--- src/rtl/mem_bus_arbiter.sv ---
// mem_bus_arbiter: shares the RAM port between the CPU bus (priority) and one external requester
module mem_bus_arbiter #(
    parameter int ADDR_WIDTH = 16,
    parameter int DATA_WIDTH = 8,
    parameter int WAIT_LIMIT = 64
) (
    input  logic                  clk,
    input  logic                  reset,
    input  logic [ADDR_WIDTH-1:0] cpu_mem_address,
    input  logic                  cpu_mem_read,
    input  logic                  cpu_mem_write,
    input  logic [DATA_WIDTH-1:0] cpu_mem_data_out,
    output logic [DATA_WIDTH-1:0] cpu_mem_data_in,
    input  logic                  ext_req,
    input  logic                  ext_we,
    input  logic [ADDR_WIDTH-1:0] ext_addr,
    input  logic [DATA_WIDTH-1:0] ext_wdata,
    output logic                  ext_busy,
    output logic                  ext_ack,
    output logic [DATA_WIDTH-1:0] ext_rdata,
    output logic                  ext_timeout,
    output logic                  grant_ext,
    output logic [ADDR_WIDTH-1:0] ram_address,
    output logic                  ram_read,
    output logic                  ram_write,
    output logic [DATA_WIDTH-1:0] ram_wdata,
    input  logic [DATA_WIDTH-1:0] ram_rdata
);
    localparam int CW = $clog2(WAIT_LIMIT + 1);
    typedef enum logic [1:0] {IDLE, PEND, DONE} state_t;
    state_t                state;
    logic                  we_q;
    logic [ADDR_WIDTH-1:0] addr_q;
    logic [DATA_WIDTH-1:0] wdata_q;
    logic [CW-1:0]         wait_cnt;
    logic                  bus_free;
    assign bus_free        = !cpu_mem_read && !cpu_mem_write;
    assign grant_ext       = (state == PEND) && bus_free;
    assign cpu_mem_data_in = ram_rdata;
    // RAM port follows the CPU except in the single cycle the external access is granted
    always_comb begin
        ram_address = grant_ext ? addr_q  : cpu_mem_address;
        ram_read    = grant_ext ? !we_q   : cpu_mem_read;
        ram_write   = grant_ext ? we_q    : cpu_mem_write;
        ram_wdata   = grant_ext ? wdata_q : cpu_mem_data_out;
    end
    // request FSM: latch in IDLE, wait for a free bus in PEND, pulse ack in DONE
    always_ff @(posedge clk or posedge reset) begin
        if (reset) begin
            state       <= IDLE;
            we_q        <= 1'b0;
            addr_q      <= '0;
            wdata_q     <= '0;
            wait_cnt    <= '0;
            ext_busy    <= 1'b0;
            ext_ack     <= 1'b0;
            ext_timeout <= 1'b0;
            ext_rdata   <= '0;
        end else begin
            case (state)
                IDLE: begin
                    ext_ack <= 1'b0;
                    if (ext_req) begin
                        we_q        <= ext_we;
                        addr_q      <= ext_addr;
                        wdata_q     <= ext_wdata;
                        wait_cnt    <= '0;
                        ext_timeout <= 1'b0;
                        ext_busy    <= 1'b1;
                        state       <= PEND;
                    end
                end
                PEND: begin
                    if (bus_free) begin
                        if (!we_q) ext_rdata <= ram_rdata;
                        ext_ack <= 1'b1;
                        state   <= DONE;
                    end else if (wait_cnt != CW'(WAIT_LIMIT)) begin
                        wait_cnt <= wait_cnt + 1'b1;
                        if (wait_cnt == CW'(WAIT_LIMIT - 1)) ext_timeout <= 1'b1;
                    end
                end
                DONE: begin
                    ext_ack  <= 1'b0;
                    ext_busy <= 1'b0;
                    state    <= IDLE;
                end
                default: state <= IDLE;
            endcase
        end
    end
endmodule

--- config.mk ---
export PLATFORM = ihp-sg13g2
export DESIGN_NAME = mem_bus_arbiter
export DESIGN_NICKNAME = d
export VERILOG_FILES = /design/src/rtl/mem_bus_arbiter.sv
export SDC_FILE = /design/constraint.sdc
export NUM_CORES = 1
export LEC_CHECK = 0
export BUFFER_PORTS_ARGS = -buffer_cell sg13g2_buf_1
export CAP_MARGIN = 30
export CORE_UTILIZATION = 43
export DETAILED_ROUTE_END_ITERATION = 8
export PLACE_DENSITY = 0.77
export SETUP_SLACK_MARGIN = 0.2
export SLEW_MARGIN = 25
export SYNTH_ARGS = -nofsm -noshare
export SYNTH_HDL_FRONTEND = slang
export SYNTH_SLANG_ARGS = --single-unit
--- constraint.sdc ---
create_clock -name clk -period 1.53 [get_ports clk]
set_clock_uncertainty 0.15 [all_clocks]
set_input_delay 0.3825 -clock clk [delete_from_list [all_inputs] [get_ports clk]]
set_output_delay 0.3825 -clock clk [all_outputs]
set_load 0.1 [all_outputs]
--- ihp-sg13g2_excerpts/config.mk ---
# Excerpt of ihp-sg13g2/config.mk
# The design's config.mk overrides what is set with ?=.
export DONT_USE_CELLS += \
sg13g2_lgcp_1 \
sg13g2_sighold \
sg13g2_slgcp_1 \
sg13g2_dfrbp_2
export CORE_MARGIN ?= 17.5
export PLACE_DENSITY ?= 0.65
export MIN_ROUTING_LAYER    ?= Metal2
export MAX_ROUTING_LAYER    ?= Metal5
--- ihp-sg13g2_excerpts/tech.lef ---
# Excerpt of ihp-sg13g2/lef/sg13g2_tech.lef
LAYER Metal2
  TYPE ROUTING ;
  DIRECTION VERTICAL ;
  PITCH 0.48 ;
  WIDTH 0.20 ;
END Metal2
LAYER Metal3
  TYPE ROUTING ;
  DIRECTION HORIZONTAL ;
  PITCH 0.42 ;
  WIDTH 0.20 ;
END Metal3
LAYER Metal4
  TYPE ROUTING ;
  DIRECTION VERTICAL ;
  PITCH 0.48 ;
  WIDTH 0.20 ;
END Metal4
LAYER Metal5
  TYPE ROUTING ;
  DIRECTION HORIZONTAL ;
  PITCH 0.42 ;
  WIDTH 0.20 ;
END Metal5
# Excerpt of ihp-sg13g2/lef/sg13g2_stdcell.lef
SITE CoreSite
  CLASS CORE ;
  SIZE 0.48 BY 3.78 ;
END CoreSite
--- ihp-sg13g2_excerpts/setRC.tcl ---
# Excerpt of ihp-sg13g2/setRC.tcl
# kohm/um and pF/um, for estimates until the routed wires are extracted.
set_layer_rc -layer Metal2 -resistance 2.53519E-03 -capacitance 1.69121E-04
set_layer_rc -layer Metal3 -resistance 1.54329E-03 -capacitance 1.82832E-04
set_layer_rc -layer Metal4 -resistance 6.31424E-04 -capacitance 1.66454E-04
set_layer_rc -layer Metal5 -resistance 6.84051E-04 -capacitance 8.57431E-05
set_wire_rc -signal -resistance 2.07259E-03 -capacitance 1.73072E-04
set_wire_rc -clock -resistance 2.48603E-03 -capacitance 1.44812E-04
--- ihp-sg13g2_excerpts/cells.lib ---
/* Parts of the Liberty data used for synthesis and timing (excerpt, values as in the source). It
   holds, for a selection of cell families, the type with the most instances after synthesis of run
   1. It also covers part of the worst setup path after layout of run 1. Some of that path's arcs
   have their delay table, in full. The other tables are samples, cut to their first index points.
   Everything else is left out. */
/* ihp-sg13g2/lib/sg13g2_stdcell_typ_1p20V_25C.lib */
library (sg13g2_stdcell_typ_1p20V_25C) {
  delay_model : table_lookup;
  capacitive_load_unit (1,pf);
  leakage_power_unit : "1pW";
  time_unit : "1ns";
  voltage_unit : "1V";
  nom_temperature : 25;
  nom_voltage : 1.2;
  operating_conditions (sg13g2_stdcell_typ_1p20V_25C) {
    process : 1;
    temperature : 25;
    voltage : 1.2;
  }
  lu_table_template (TIMING_DELAY_7x7ds1) {
    variable_1 : input_net_transition;
    variable_2 : total_output_net_capacitance;
  }
  power_lut_template (passive_POWER_7x1ds1) {
    variable_1 : input_transition_time;
  }
  cell (sg13g2_buf_4) {
    area : 14.5152;
    pin (X) {
      direction : "output";
      function : "A";
      timing () {
        related_pin : "A";
        timing_sense : positive_unate;
        timing_type : combinational;
        cell_fall (TIMING_DELAY_7x7ds1) {
          index_1 ("0.0186, 0.0966, 0.174, 0.3294, 0.6408, 1.263, 2.5074");
          index_2 ("0.001, 0.0936, 0.156, 0.2592, 0.432, 0.72, 1.2");
          values ( \
            "0.0624446, 0.126646, 0.162059, 0.219971, 0.3164, 0.47678, 0.744084", \
            "0.0998451, 0.165055, 0.200625, 0.258456, 0.354944, 0.515315, 0.782426", \
            "0.124525, 0.191821, 0.227359, 0.285247, 0.381483, 0.541902, 0.809068", \
            "0.159644, 0.231784, 0.267445, 0.325087, 0.421314, 0.581694, 0.848629", \
            "0.206049, 0.287523, 0.324136, 0.381138, 0.476863, 0.636349, 0.903047", \
            "0.260422, 0.356317, 0.393672, 0.451581, 0.546171, 0.704788, 0.970741", \
            "0.316414, 0.433542, 0.476436, 0.536923, 0.632485, 0.792146, 1.05667" \
          );
        }
      }
    }
    pin (A) {
      direction : "input";
      capacitance : 0.00370215;
    }
  }
  cell (sg13g2_dfrbpq_1) {
    area : 48.9888;
    cell_leakage_power : 510.516;
    pin (Q) {
      direction : "output";
      function : "IQ";
    }
    pin (CLK) {
      direction : "input";
      capacitance : 0.00276968;
      internal_power () {
        rise_power (passive_POWER_7x1ds1) {
          index_1 ("0.0186, 0.0966");
          values ( \
            "0.0110468, 0.0106605" \
          );
        }
      }
    }
    pin (D) {
      direction : "input";
      capacitance : 0.00141962;
    }
    pin (RESET_B) {
      direction : "input";
      capacitance : 0.00508666;
    }
    ff (IQ,IQN) {
      clear : "RESET_B'";
      clocked_on : "CLK";
      next_state : "D";
    }
  }
  cell (sg13g2_inv_1) {
    area : 5.4432;
    cell_leakage_power : 63.0032;
    pin (Y) {
      direction : "output";
      function : "!(A)";
    }
    pin (A) {
      direction : "input";
      capacitance : 0.00286745;
    }
  }
  cell (sg13g2_mux2_1) {
    area : 18.144;
    cell_leakage_power : 246.339;
    pin (X) {
      direction : "output";
      function : "(!S*A0)+(S*A1)";
    }
    pin (A0) {
      direction : "input";
      capacitance : 0.00278055;
    }
    pin (A1) {
      direction : "input";
      capacitance : 0.00288461;
    }
    pin (S) {
      direction : "input";
      capacitance : 0.00505031;
    }
  }
  cell (sg13g2_nand2_1) {
    area : 7.2576;
    cell_leakage_power : 81.2456;
    pin (Y) {
      direction : "output";
      function : "!(A*B)";
    }
    pin (A) {
      direction : "input";
      capacitance : 0.00288593;
    }
    pin (B) {
      direction : "input";
      capacitance : 0.00297812;
    }
  }
  cell (sg13g2_nand3_1) {
    area : 9.072;
    pin (Y) {
      direction : "output";
      function : "!(A*B*C)";
      timing () {
        related_pin : "A";
        timing_sense : negative_unate;
        timing_type : combinational;
        cell_fall (TIMING_DELAY_7x7ds1) {
          index_1 ("0.0186, 0.0966, 0.174, 0.3294, 0.6408, 1.263, 2.5074");
          index_2 ("0.001, 0.0234, 0.039, 0.0648, 0.108, 0.18, 0.3");
          values ( \
            "0.0439296, 0.180243, 0.273306, 0.426913, 0.684112, 1.11264, 1.82685", \
            "0.0694206, 0.217081, 0.310674, 0.464647, 0.722055, 1.15111, 1.86538", \
            "0.0856332, 0.252329, 0.347774, 0.502035, 0.759518, 1.18809, 1.90242", \
            "0.108146, 0.311207, 0.416124, 0.575859, 0.834069, 1.2623, 1.97746", \
            "0.140848, 0.401689, 0.527262, 0.708536, 0.98259, 1.41476, 2.12781", \
            "0.187646, 0.531913, 0.692326, 0.915855, 1.23504, 1.70455, 2.43509", \
            "0.254861, 0.712685, 0.926169, 1.21319, 1.61689, 2.17871, 2.99382" \
          );
        }
      }
    }
    pin (A) {
      direction : "input";
      capacitance : 0.00287977;
    }
    pin (B) {
      direction : "input";
      capacitance : 0.00300949;
    }
    pin (C) {
      direction : "input";
      capacitance : 0.00297917;
    }
  }
  cell (sg13g2_o21ai_1) {
    area : 9.072;
    cell_leakage_power : 126.64;
    pin (Y) {
      direction : "output";
      function : "!((A1+A2)*B1)";
    }
    pin (A1) {
      direction : "input";
      capacitance : 0.00337155;
    }
    pin (A2) {
      direction : "input";
      capacitance : 0.0033406;
    }
    pin (B1) {
      direction : "input";
      capacitance : 0.00320963;
    }
  }
}
# Use of the excerpt's cells after synthesis of run 1
[synth_cell_usage]
columns = ["lib_cell", "count", "total_area_um2"]
rows = [
  ["mux2_1", 57, 1034.2],
  ["dfrbpq_1", 45, 2204.5],
  ["nand2_1", 10, 72.6],
  ["o21ai_1", 9, 81.6],
  ["inv_1", 9, 49.0],
  ["buf_4", 3, 43.5],
  ["nand3_1", 3, 27.2],
  ["types not in the excerpt (15)", 41, 390.1],
  ["total", 177, 3902.7],
]

# Worst setup path after layout of run 1, arc by arc
# With extracted wires. A load is pins plus wire; the timer also models wire resistance, so a delay can differ from the table's value at that load.
[layout_launch]
path_type = "in2out"
port_arrival_ns = 0.3825
[layout_arcs]
columns = ["lib_cell", "pins", "edges", "input_wire_delay_ns", "input_transition_ns", "output_load_pF", "cell_delay_ns"]
rows = [
  ["buf_16", "A -> X", "fall -> fall", 0.0004, 0.0007, 0.0117, 0.0565],
  ["nor2_2", "A -> Y", "fall -> rise", 0.0002, 0.0176, 0.0092, 0.0636],
  ["nand3_1", "A -> Y", "rise -> fall", 0.0001, 0.0539, 0.0085, 0.1030],
  ["buf_4", "A -> X", "fall -> fall", 0.0001, 0.0948, 0.0428, 0.1277],
  ["buf_4", "A -> X", "fall -> fall", 0.0015, 0.0478, 0.0273, 0.0948],
  ["mux2_2", "S -> X", "fall -> fall", 0.0001, 0.0351, 0.0098, 0.1511],
  ["buf_8", "A -> X", "fall -> fall", 0.0001, 0.0456, 0.1030, 0.1106],
]
[layout_path_end]
arrival_ns = 1.0940
t_required_ns = 0.9975
path_slack_ns = -0.0965

==> flow_summary.ini, run 1 <==
[outcome]
status = finished, violations left
violations = setup timing

[setup_path]
endpoint = ram_wdata[1]
cp_slowest_stage_delay_ns = 0.15
r2r-start = state[0]$_DFFE_PP0P_
crit_type = in2out
reg2reg_depth = 7
critPathLaunchType = input port
path_cells = buf_16 -> nor2_2 -> nand3_1 -> buf_4 -> buf_4 -> mux2_2 -> buf_8
worst-endpoint-required_ns = 1.00
rrSetupSlack_ns = 0.30
r2r-end = wdata_q[7]$_DFFE_PP0P_
worst_path_max_delay_cell = mux2_2
cp_common_cell = buf_4
startpoint = cpu_mem_read
arrival_ns = 1.09
path_max_fanout = 5
endpoint_kind = output pin

[job]
cap_violations = 0

[placement]
gp_congestion = 0.558
dp_hpwl_um = 7180
post-place-ws_ns = -0.160
place_inst = 296
placed_area_um2 = 5380
port_buffers = 107

[routing]
dr.pass1.iters = 4
drc = 0
wire_per_inst_um = 27.8
drtIter0Drc = 85
routed_via_density = 5.40
vias = 1680
antenna_left = 0
routed_wl_um = 8650

[clock_tree]
cts_num_sinks = 45
cts_htree_levels = 3
clk_path_buf_depth = 2
clkLatencyLatePin_ns = 0.23
cts_buffers = 9
cts.clk_slew.worst_paths_ns = 0.04
tritoncts = built
cts-root-buf = buf_4

[synthesis]
synthTopCellsByArea = dfrbpq_1, mux2_1, o21ai_1, nand2_1, buf_1
postSynthCellCount = 177
ys_warn_count = 1
synth.top_cell.area_share_pct = 56.5
yosys.area_share.simple_pct = 7.67
syn_nets = 239
synthTopCellsByCount = mux2_1, dfrbpq_1, nand2_1
synth_comb_area_leader = multiplexers
synth-seq-cells = 45
synthDistinctLibCells = 22
synthMuxAreaShare_pct = 26.5
ys_seq_area_share_pct = 56.5
synth_compound_area_share_pct = 4.79
synth.most_common_cell = mux2_1
syn-cell-area_um2 = 3900
ys.flop_type = dfrbpq_1
yosysTopAreaCell = dfrbpq_1
synth_xor_area_share_pct = 0
avgSynthCellArea_um2 = 22.0

[pwr]
power_density_nw_per_um2 = 761
p_leak_nw = 237
design_power_total_w = 0.00434
irDropWorstVdd_mv = 7.44

[timing]
finalSetupViolations = 27
drv_fanout = 0
hold_viol_final = 0
finalCritPeriodShare_pct = 106
worst_pin_slew_ns = 0.225
rsz0062_at_grt = yes
slew_violations = 0
slew-limit-headroom_pct = 91.0
period_minus_slack_ns = 1.63
fin_setup_tns_ns = -2.20
maxClockFrequency_mhz = 615
fin_ws_ns = -0.0965

[grt]
grt_max_degree = 9
overflow = 0
grt_pass1_vias = 1869
grt_antenna_before_repair = 0
globalRouteTotalUtil_pct = 7.15
grt_pass1_wl_um = 13200

[die]
rows = 24
die_area_um2 = 17000
die_h_um = 130
core_um2 = 8580
start_util_pct = 45.5
io_pins = 108
die_w_um = 130
tap_cells = 0

[layout]
drive_above_1_share_pct = 34.7
nNetsFinal = 372
fin_cells = 311
antenna_cells = 0
finalInstanceArea_um2 = 5710
synthToLayoutAreaGrowth_pct = 46.2

[hold_path]
hold_depth = 2
hold_class = reg2reg
flip-flops by register name, indices dropped and copies added (netlist names):
signal       flops
we_q             1
state            2
ext_timeout      1
ext_busy         1
ext_rdata        8
ext_ack          1
wait_cnt         7
addr_q          16
wdata_q          8
cells by family after synthesis:
| kind of cell | Yosys count |
|---|---|
| muxes | 57 |
| buffers and inverters | 23 |
| and+or+nand+nor | 34 |
| DFF | 45 |
| AOI/OAI and AO/OA | 18 |
timing repair:
item | in CTS | in global routing
hold buffers | 0 | 0
setup buffers | 1 | 2
pin swaps | 1 | 0
endpoints found under the setup margin | 35 | 56
resized for setup | 15 | 14
gates cloned | 0 | 0
critical path, delay by kind of cell:
family,cells,cell delay (ns)
buf+inv,4,0.39
simple gates,2,0.16
mux,1,0.15
how the worst min path moves through the flow:
stage	startpoint	to	slack (ns)
after global routing	ext_wdata[4]	wdata_q[4]$_DFFE_PP0P_	0.17
after floorplan	state[1]$_DFFE_PP0P_	ext_busy$_DFFE_PP0P_	0.12
after detailed placement	ext_timeout$_DFFE_PP0P_	ext_timeout$_DFFE_PP0P_	0.14
final	ext_timeout$_DFFE_PP0P_	ext_timeout$_DFFE_PP0P_	0.15
after CTS	ext_timeout$_DFFE_PP0P_	ext_timeout$_DFFE_PP0P_	0.15
after global placement	ext_busy$_DFFE_PP0P_	ext_busy$_DFFE_PP0P_	0.13
per-layer routing:
metal	vias up	GRT usage, %	share of wire (%)	wire length [µm]
Metal1	915	-	-	-
Metal2	749	18.3	54	4700
Metal3	16	11.2	45	3870
Metal4	0	0	0.95	82
Metal5	-	0	0	0
where the power goes:
part / internal [W] / switching [W]
Combinational: 0.000607 / 0.00101
Sequential: 0.00211 / 0.000149
Clock: 0.000222 / 0.000249
Total: 0.00294 / 0.00140
stage by stage:
stage               hold slack, ns  utilization, %
finish                       0.148            66.5
global route                 0.165            66.5
CTS                          0.154            66.0
detailed placement           0.142            62.7
global placement             0.129            62.7
floorplan                    0.120               -
area by class of cell:
class | instances | area (µm²)
fill | 387 | 2870
sequential | 45 | 2210
timing repair buffer | 136 | 1720
multi-input combinational | 109 | 1570
clock buffer | 9 | 131
inverter | 9 | 63.5
clock inverter | 3 | 16.3
cell usage in the layout, fill, tap and decap left out, types with 2 or more instances in the layout:
| master | instances |
|---|---|
| nand3_1 | 3 |
| dfrbpq_1 | 44 |
| buf_1 | 73 |
| nor4_1 | 2 |
| buf_8 | 30 |
| inv_1 | 8 |
| nor2_1 | 7 |
| a21o_1 | 2 |
| inv_2 | 2 |
| a21oi_1 | 3 |
| buf_4 | 23 |
| mux2_1 | 33 |
| mux2_2 | 24 |
| nor2_2 | 3 |
| buf_16 | 3 |
| o21ai_1 | 9 |
| buf_2 | 16 |
| inv_4 | 2 |
| and2_1 | 3 |
| a21oi_2 | 2 |
| nand2_1 | 10 |
(Power assumes the default switching activity.)
==> run 2, diff against run 1 <==
- RECOVER_POWER: unset -> 50
- SETUP_SLACK_MARGIN: 0.2 -> 0.15
- SLEW_MARGIN: 25 -> 20
==> flow_summary.ini, run 2 (same netlist as run 1, synthesis figures left out) <==
[outcome]
status = finished, violations left
violations = setup timing

[routing]
wl_metal3_um = 3870
drc = 0
wl_metal4_um = 119
metal2_length_um = 4620
wire_per_inst_um = 27.7
dr.pass1.iters = 4
drtIter0Drc = 97
routed_wl_um = 8610
routed_via_density = 5.42
antenna_left = 0
vias = 1686

[clock_tree]
clkLatencyLatePin_ns = 0.22
cts-root-buf = buf_4
cts_num_sinks = 45
cts_htree_levels = 3
cts.clk_slew.worst_paths_ns = 0.04
clk_path_buf_depth = 2
cts_buffers = 9
postCtsHoldBufs = 0
tritoncts = built

[die]
io_pins = 108
core_um2 = 8580
die_h_um = 130
rows = 24
start_util_pct = 45.5
tap_cells = 0
die_w_um = 130
die_area_um2 = 17000

[pwr]
irDropWorstVdd_mv = 6.35
p_leak_nw = 239
design_power_total_w = 0.00429
power_density_nw_per_um2 = 764

[placement]
gp_congestion = 0.558
port_buffers = 107
post-place-ws_ns = -0.160
place_inst = 296
dp_hpwl_um = 7180

[timing]
fin_hold_ws_ns = 0.153
finalSetupViolations = 27
fin_ws_ns = -0.0981
hold_viol_final = 0
finalCritPeriodShare_pct = 106
drv_fanout = 0
slew_violations = 0
period_minus_slack_ns = 1.63
fin_setup_tns_ns = -2.24
slew-limit-headroom_pct = 82.7
worst_pin_slew_ns = 0.435
rsz0062_at_grt = yes
maxClockFrequency_mhz = 614

[grt]
globalRouteTotalUtil_pct = 7.15
grt_max_degree = 9
overflow = 0
grt_antenna_before_repair = 0
grt_pass1_wl_um = 13200
grt_pass1_vias = 1869

[layout]
antenna_cells = 0
top_regs = addr_q x16, ext_rdata x8, wdata_q x8
regMostFlops = addr_q
most-common-layout-cells = buf_1, dfrbpq_1, mux2_1
drive_above_1_share_pct = 27.7
synthToLayoutAreaGrowth_pct = 43.9
nNetsFinal = 372
fin_cells = 311
n_fill_cell = 397
largest_reg_flops = 16
layout_commonest_cell = buf_1
multi_input_area_um2 = 1560
regArea_um2 = 2210

[setup_path]
crit_type = in2out
endpoint_kind = output pin
reg2reg_depth = 7
critPathLaunchType = input port
cp_common_cell = buf_4
rrSetupSlack_ns = 0.15
path_max_fanout = 5
r2r-start = state[0]$_DFFE_PP0P_
arrival_ns = 1.10
endpoint = ram_wdata[1]
r2r-end = addr_q[2]$_DFFE_PP0P_
cp_slowest_stage_delay_ns = 0.15
startpoint = cpu_mem_read
worst_path_max_delay_cell = mux2_2
path_cells = buf_16 -> nor2_2 -> nand3_1 -> buf_4 -> buf_4 -> mux2_2 -> buf_8
worst-endpoint-required_ns = 1.00

[hold_path]
hold_class = reg2reg

[job]
cap_violations = 0
==> run 2: layer usage <==
metal	global-route usage [%]	part of all wire, %	vias to the layer above
Metal2	18.3	54	753
Metal1	-	-	915
Metal4	0	1.4	0
Metal3	11.2	45	18
Metal5	0	0	-
==> run 2: repair_timing <==
action	in CTS	in global routing
pin swaps	1	0
gates cloned	0	0
gates resized for setup	15	1
setup buffers	1	2
endpoints found under the setup margin	35	27
==> run 2: critical path, delay by kind of cell <==
| kind | cells | cell delay (ns) |
|---|---|---|
| buffers and inverters | 4 | 0.39 |
| AND/OR/NAND/NOR | 2 | 0.16 |
| multiplexers | 1 | 0.15 |
==> run 2: how the worst min path moves through the flow <==
stage	startpoint	end	slack, ns	cells after the start
after floorplan	state[1]$_DFFE_PP0P_	ext_busy$_DFFE_PP0P_	0.12	1
after global placement	ext_busy$_DFFE_PP0P_	ext_busy$_DFFE_PP0P_	0.13	2
after detailed placement	ext_timeout$_DFFE_PP0P_	ext_timeout$_DFFE_PP0P_	0.14	2
after CTS	ext_timeout$_DFFE_PP0P_	ext_timeout$_DFFE_PP0P_	0.15	2
after global routing	ext_wdata[4]	wdata_q[4]$_DFFE_PP0P_	0.17	2
final	ext_timeout$_DFFE_PP0P_	ext_timeout$_DFFE_PP0P_	0.15	2
==> run 2: per-stage QoR <==
step	cell area (µm²)	util, %
2_1_floorplan	3950	-
3_3_place_gp	5380	62.7
3_5_place_dp	5380	62.7
4_1_cts	5660	66.0
5_1_grt	5620	65.5
6_report	5620	65.5
==> run 2: report_power, final <==
group          switching, W  total (W)  internal [W]
clock network      0.000247   0.000469      0.000222
registers          0.000147    0.00225       0.00211
logic               0.00100    0.00157      0.000566
total               0.00140    0.00429       0.00290
==> run 2: cell type report <==
type	instances	share of cell area [%]
clock buffers	9	2.33
multi-input cells	109	27.8
repair buffers	136	29.2
clock inverters	3	0.291
flip-flops and latches	45	39.3
inverters	9	1.10
==> run 3, diff against run 2 <==
- ABC_AREA: unset -> 1
- CORE_UTILIZATION: 43 -> 26
- PLACE_DENSITY: 0.77 -> unset
==> flow_summary.ini, run 3 <==
[outcome]
status = finished, violations left
violations = setup timing

[clock_tree]
postCtsHoldBufs = 0
tritoncts = built
clk_path_buf_depth = 2
cts.clk_slew.worst_paths_ns = 0.05
cts_num_sinks = 45
cts-root-buf = buf_4
clkLatencyLatePin_ns = 0.23
cts_buffers = 9
cts_htree_levels = 3

[layout]
regMostFlops = addr_q
most-common-layout-cells = buf_1, nand2_1, dfrbpq_1
synthToLayoutAreaGrowth_pct = 47.6
nNetsFinal = 446
fin_cells = 385
final_core_util_pct = 39.1
drive_above_1_share_pct = 23.1
largest_reg_flops = 16
n_fill_cell = 940
layout_commonest_cell = buf_1
antenna_cells = 0
top_regs = addr_q x16, ext_rdata x8, wdata_q x8

[synthesis]
synthTopCellsByArea = dfrbpq_1, mux2_1, nand2_1, o21ai_1, inv_1
synth.top_cell.area_share_pct = 55.9
synth-seq-cells = 45
postSynthCellCount = 235
synth.most_common_cell = nand2_1
avgSynthCellArea_um2 = 16.8
yosysTopAreaCell = dfrbpq_1
syn_nets = 297
synthTopCellsByCount = nand2_1, dfrbpq_1, o21ai_1
syn-cell-area_um2 = 3940
synthDistinctLibCells = 21
ys_warn_count = 1
ys.flop_type = dfrbpq_1
ys_seq_area_share_pct = 55.9

[routing]
wire_per_inst_um = 24.6
vias = 1966
drc = 0
drtIter0Drc = 98
antenna_left = 0
dr.pass1.iters = 4
routed_via_density = 5.11
routed_wl_um = 9470

[setup_path]
endpoint = wait_cnt[2]$_DFFE_PP0P_
worst-endpoint-required_ns = 1.49
startpoint = state[1]$_DFFE_PP0P_
arrival_ns = 1.63
endpoint_kind = flip-flop
path_max_fanout = 4
r2r-end = wait_cnt[2]$_DFFE_PP0P_
crit_type = reg2reg
r2r-start = state[1]$_DFFE_PP0P_
critPathLaunchType = flip-flop
reg2reg_depth = 17
rrSetupSlack_ns = -0.14

[timing]
worst_pin_slew_ns = 0.428
slew_violations = 0
slew-limit-headroom_pct = 82.9
hold_viol_final = 0
fin_ws_ns = -0.137
rsz0062_at_grt = yes
finalSetupViolations = 34
drv_fanout = 0
period_minus_slack_ns = 1.67
finalCritPeriodShare_pct = 109
maxClockFrequency_mhz = 600

[pwr]
design_power_total_w = 0.00508
irDropWorstVdd_mv = 8.17
p_leak_nw = 608
power_density_nw_per_um2 = 873

[placement]
post-place-ws_ns = -0.0706
gp_congestion = 0.520
place_inst = 357
dp_hpwl_um = 7580
port_buffers = 107

[die]
start_util_pct = 26.5
die_h_um = 158
io_pins = 108
die_area_um2 = 25000
rows = 32
die_w_um = 158
core_um2 = 14900
tap_cells = 0

[grt]
grt_pass1_wl_um = 14100
grt_max_degree = 9
grt_antenna_before_repair = 0
globalRouteTotalUtil_pct = 5.07
overflow = 0
grt_pass1_vias = 2057

[hold_path]
hold_class = reg2reg

[job]
cap_violations = 0
[run 3: changes by cell type in the layout (fill, tap and decap cells not counted), moves of 6 or more]
| cell | change |
|---|---|
| o21ai_1 | +27 |
| mux2_2 | -16 |
| buf_1 | +12 |
| inv_1 | +21 |
| nand2_1 | +35 |
| mux2_1 | -17 |
| nand2_2 | +6 |
[run 3: logic make-up (layout without fill, tap and decap cells)]
group                  after synthesis  in the layout  share of synthesized area (%)
muxes                               24             24                           11.0
DFF                                 45             45                           55.9
AOI/OAI and AO/OA                   46             46                           11.0
and+or+nand+nor                     70             70                           13.8
buffers and inverters               50            200                           8.28
[run 3: per-stage QoR]
step / instance area [µm²] / hold slack [ns] / TNS (ns)
after floorplan: 4010 / 0.117 / -6.88
after global placement: 5450 / 0.134 / -1.20
after detailed placement: 5450 / 0.134 / -1.37
after CTS: 5730 / 0.149 / -2.22
after global routing: 5820 / 0.143 / -5.94
final: 5820 / 0.145 / -2.41
[run 3: worst max-delay path, stage by stage, from the launching register on]
cell and delay [ns]:
dfrbpq_2 0.19, inv_2 0.03, nand2_2 0.05, buf_1 0.07, buf_1 0.06, buf_1 0.06
buf_1 0.07, buf_1 0.07, buf_1 0.07, buf_1 0.07, buf_1 0.06, buf_1 0.06
buf_2 0.08, nor2_2 0.07, nor2_2 0.06, a21oi_2 0.13, a21oi_1 0.12, nor2_2 0.07
[run 3: worst min path at each step]
| stage | slack (ns) | cells past startpoint | to | startpoint |
|---|---|---|---|---|
| 6_report | 0.15 | 2 | wait_cnt[3]$_DFFE_PP0P_ | wait_cnt[3]$_DFFE_PP0P_ |
| 3_3_place_gp | 0.13 | 2 | wait_cnt[3]$_DFFE_PP0P_ | wait_cnt[3]$_DFFE_PP0P_ |
| 2_1_floorplan | 0.12 | 2 | wait_cnt[3]$_DFFE_PP0P_ | wait_cnt[3]$_DFFE_PP0P_ |
| 4_1_cts | 0.15 | 2 | wait_cnt[3]$_DFFE_PP0P_ | wait_cnt[3]$_DFFE_PP0P_ |
| 5_1_grt | 0.14 | 3 | addr_q[15]$_DFFE_PP0P_ | ext_addr[15] |
| 3_5_place_dp | 0.13 | 2 | wait_cnt[3]$_DFFE_PP0P_ | wait_cnt[3]$_DFFE_PP0P_ |
[run 3: area by class of cell]
type                            instances  area (µm²)  share of cell area [%]
Clock buffer                            9         131                    2.25
Clock inverter                          3        16.3                   0.281
Inverter                               32         183                    3.15
Multi-Input combinational cell        140        1460                    25.2
Sequential cell                        45        2210                    37.9
Timing Repair Buffer                  156        1820                    31.2
[run 3: timing repair]
action / CTS / global route
setup buffers: 12 / 4
pin swaps: 10 / 7
resized for setup: 8 / 9
setup endpoints to repair: 27 / 58
[run 3: per-layer routing]
| layer | wire, µm | global-route usage [%] |
|---|---|---|
| Metal2 | 5350 | 13.1 |
| Metal3 | 4010 | 7.77 |
| Metal4 | 119 | 0 |
| Metal5 | 0 | 0 |
[run 3: power breakdown]
part | total (W) | internal (W) | switching, W
sequential | 0.00238 | 0.00225 | 0.000123
clock | 0.000481 | 0.000222 | 0.000259
combinational | 0.00222 | 0.000777 | 0.00145
total | 0.00508 | 0.00325 | 0.00183
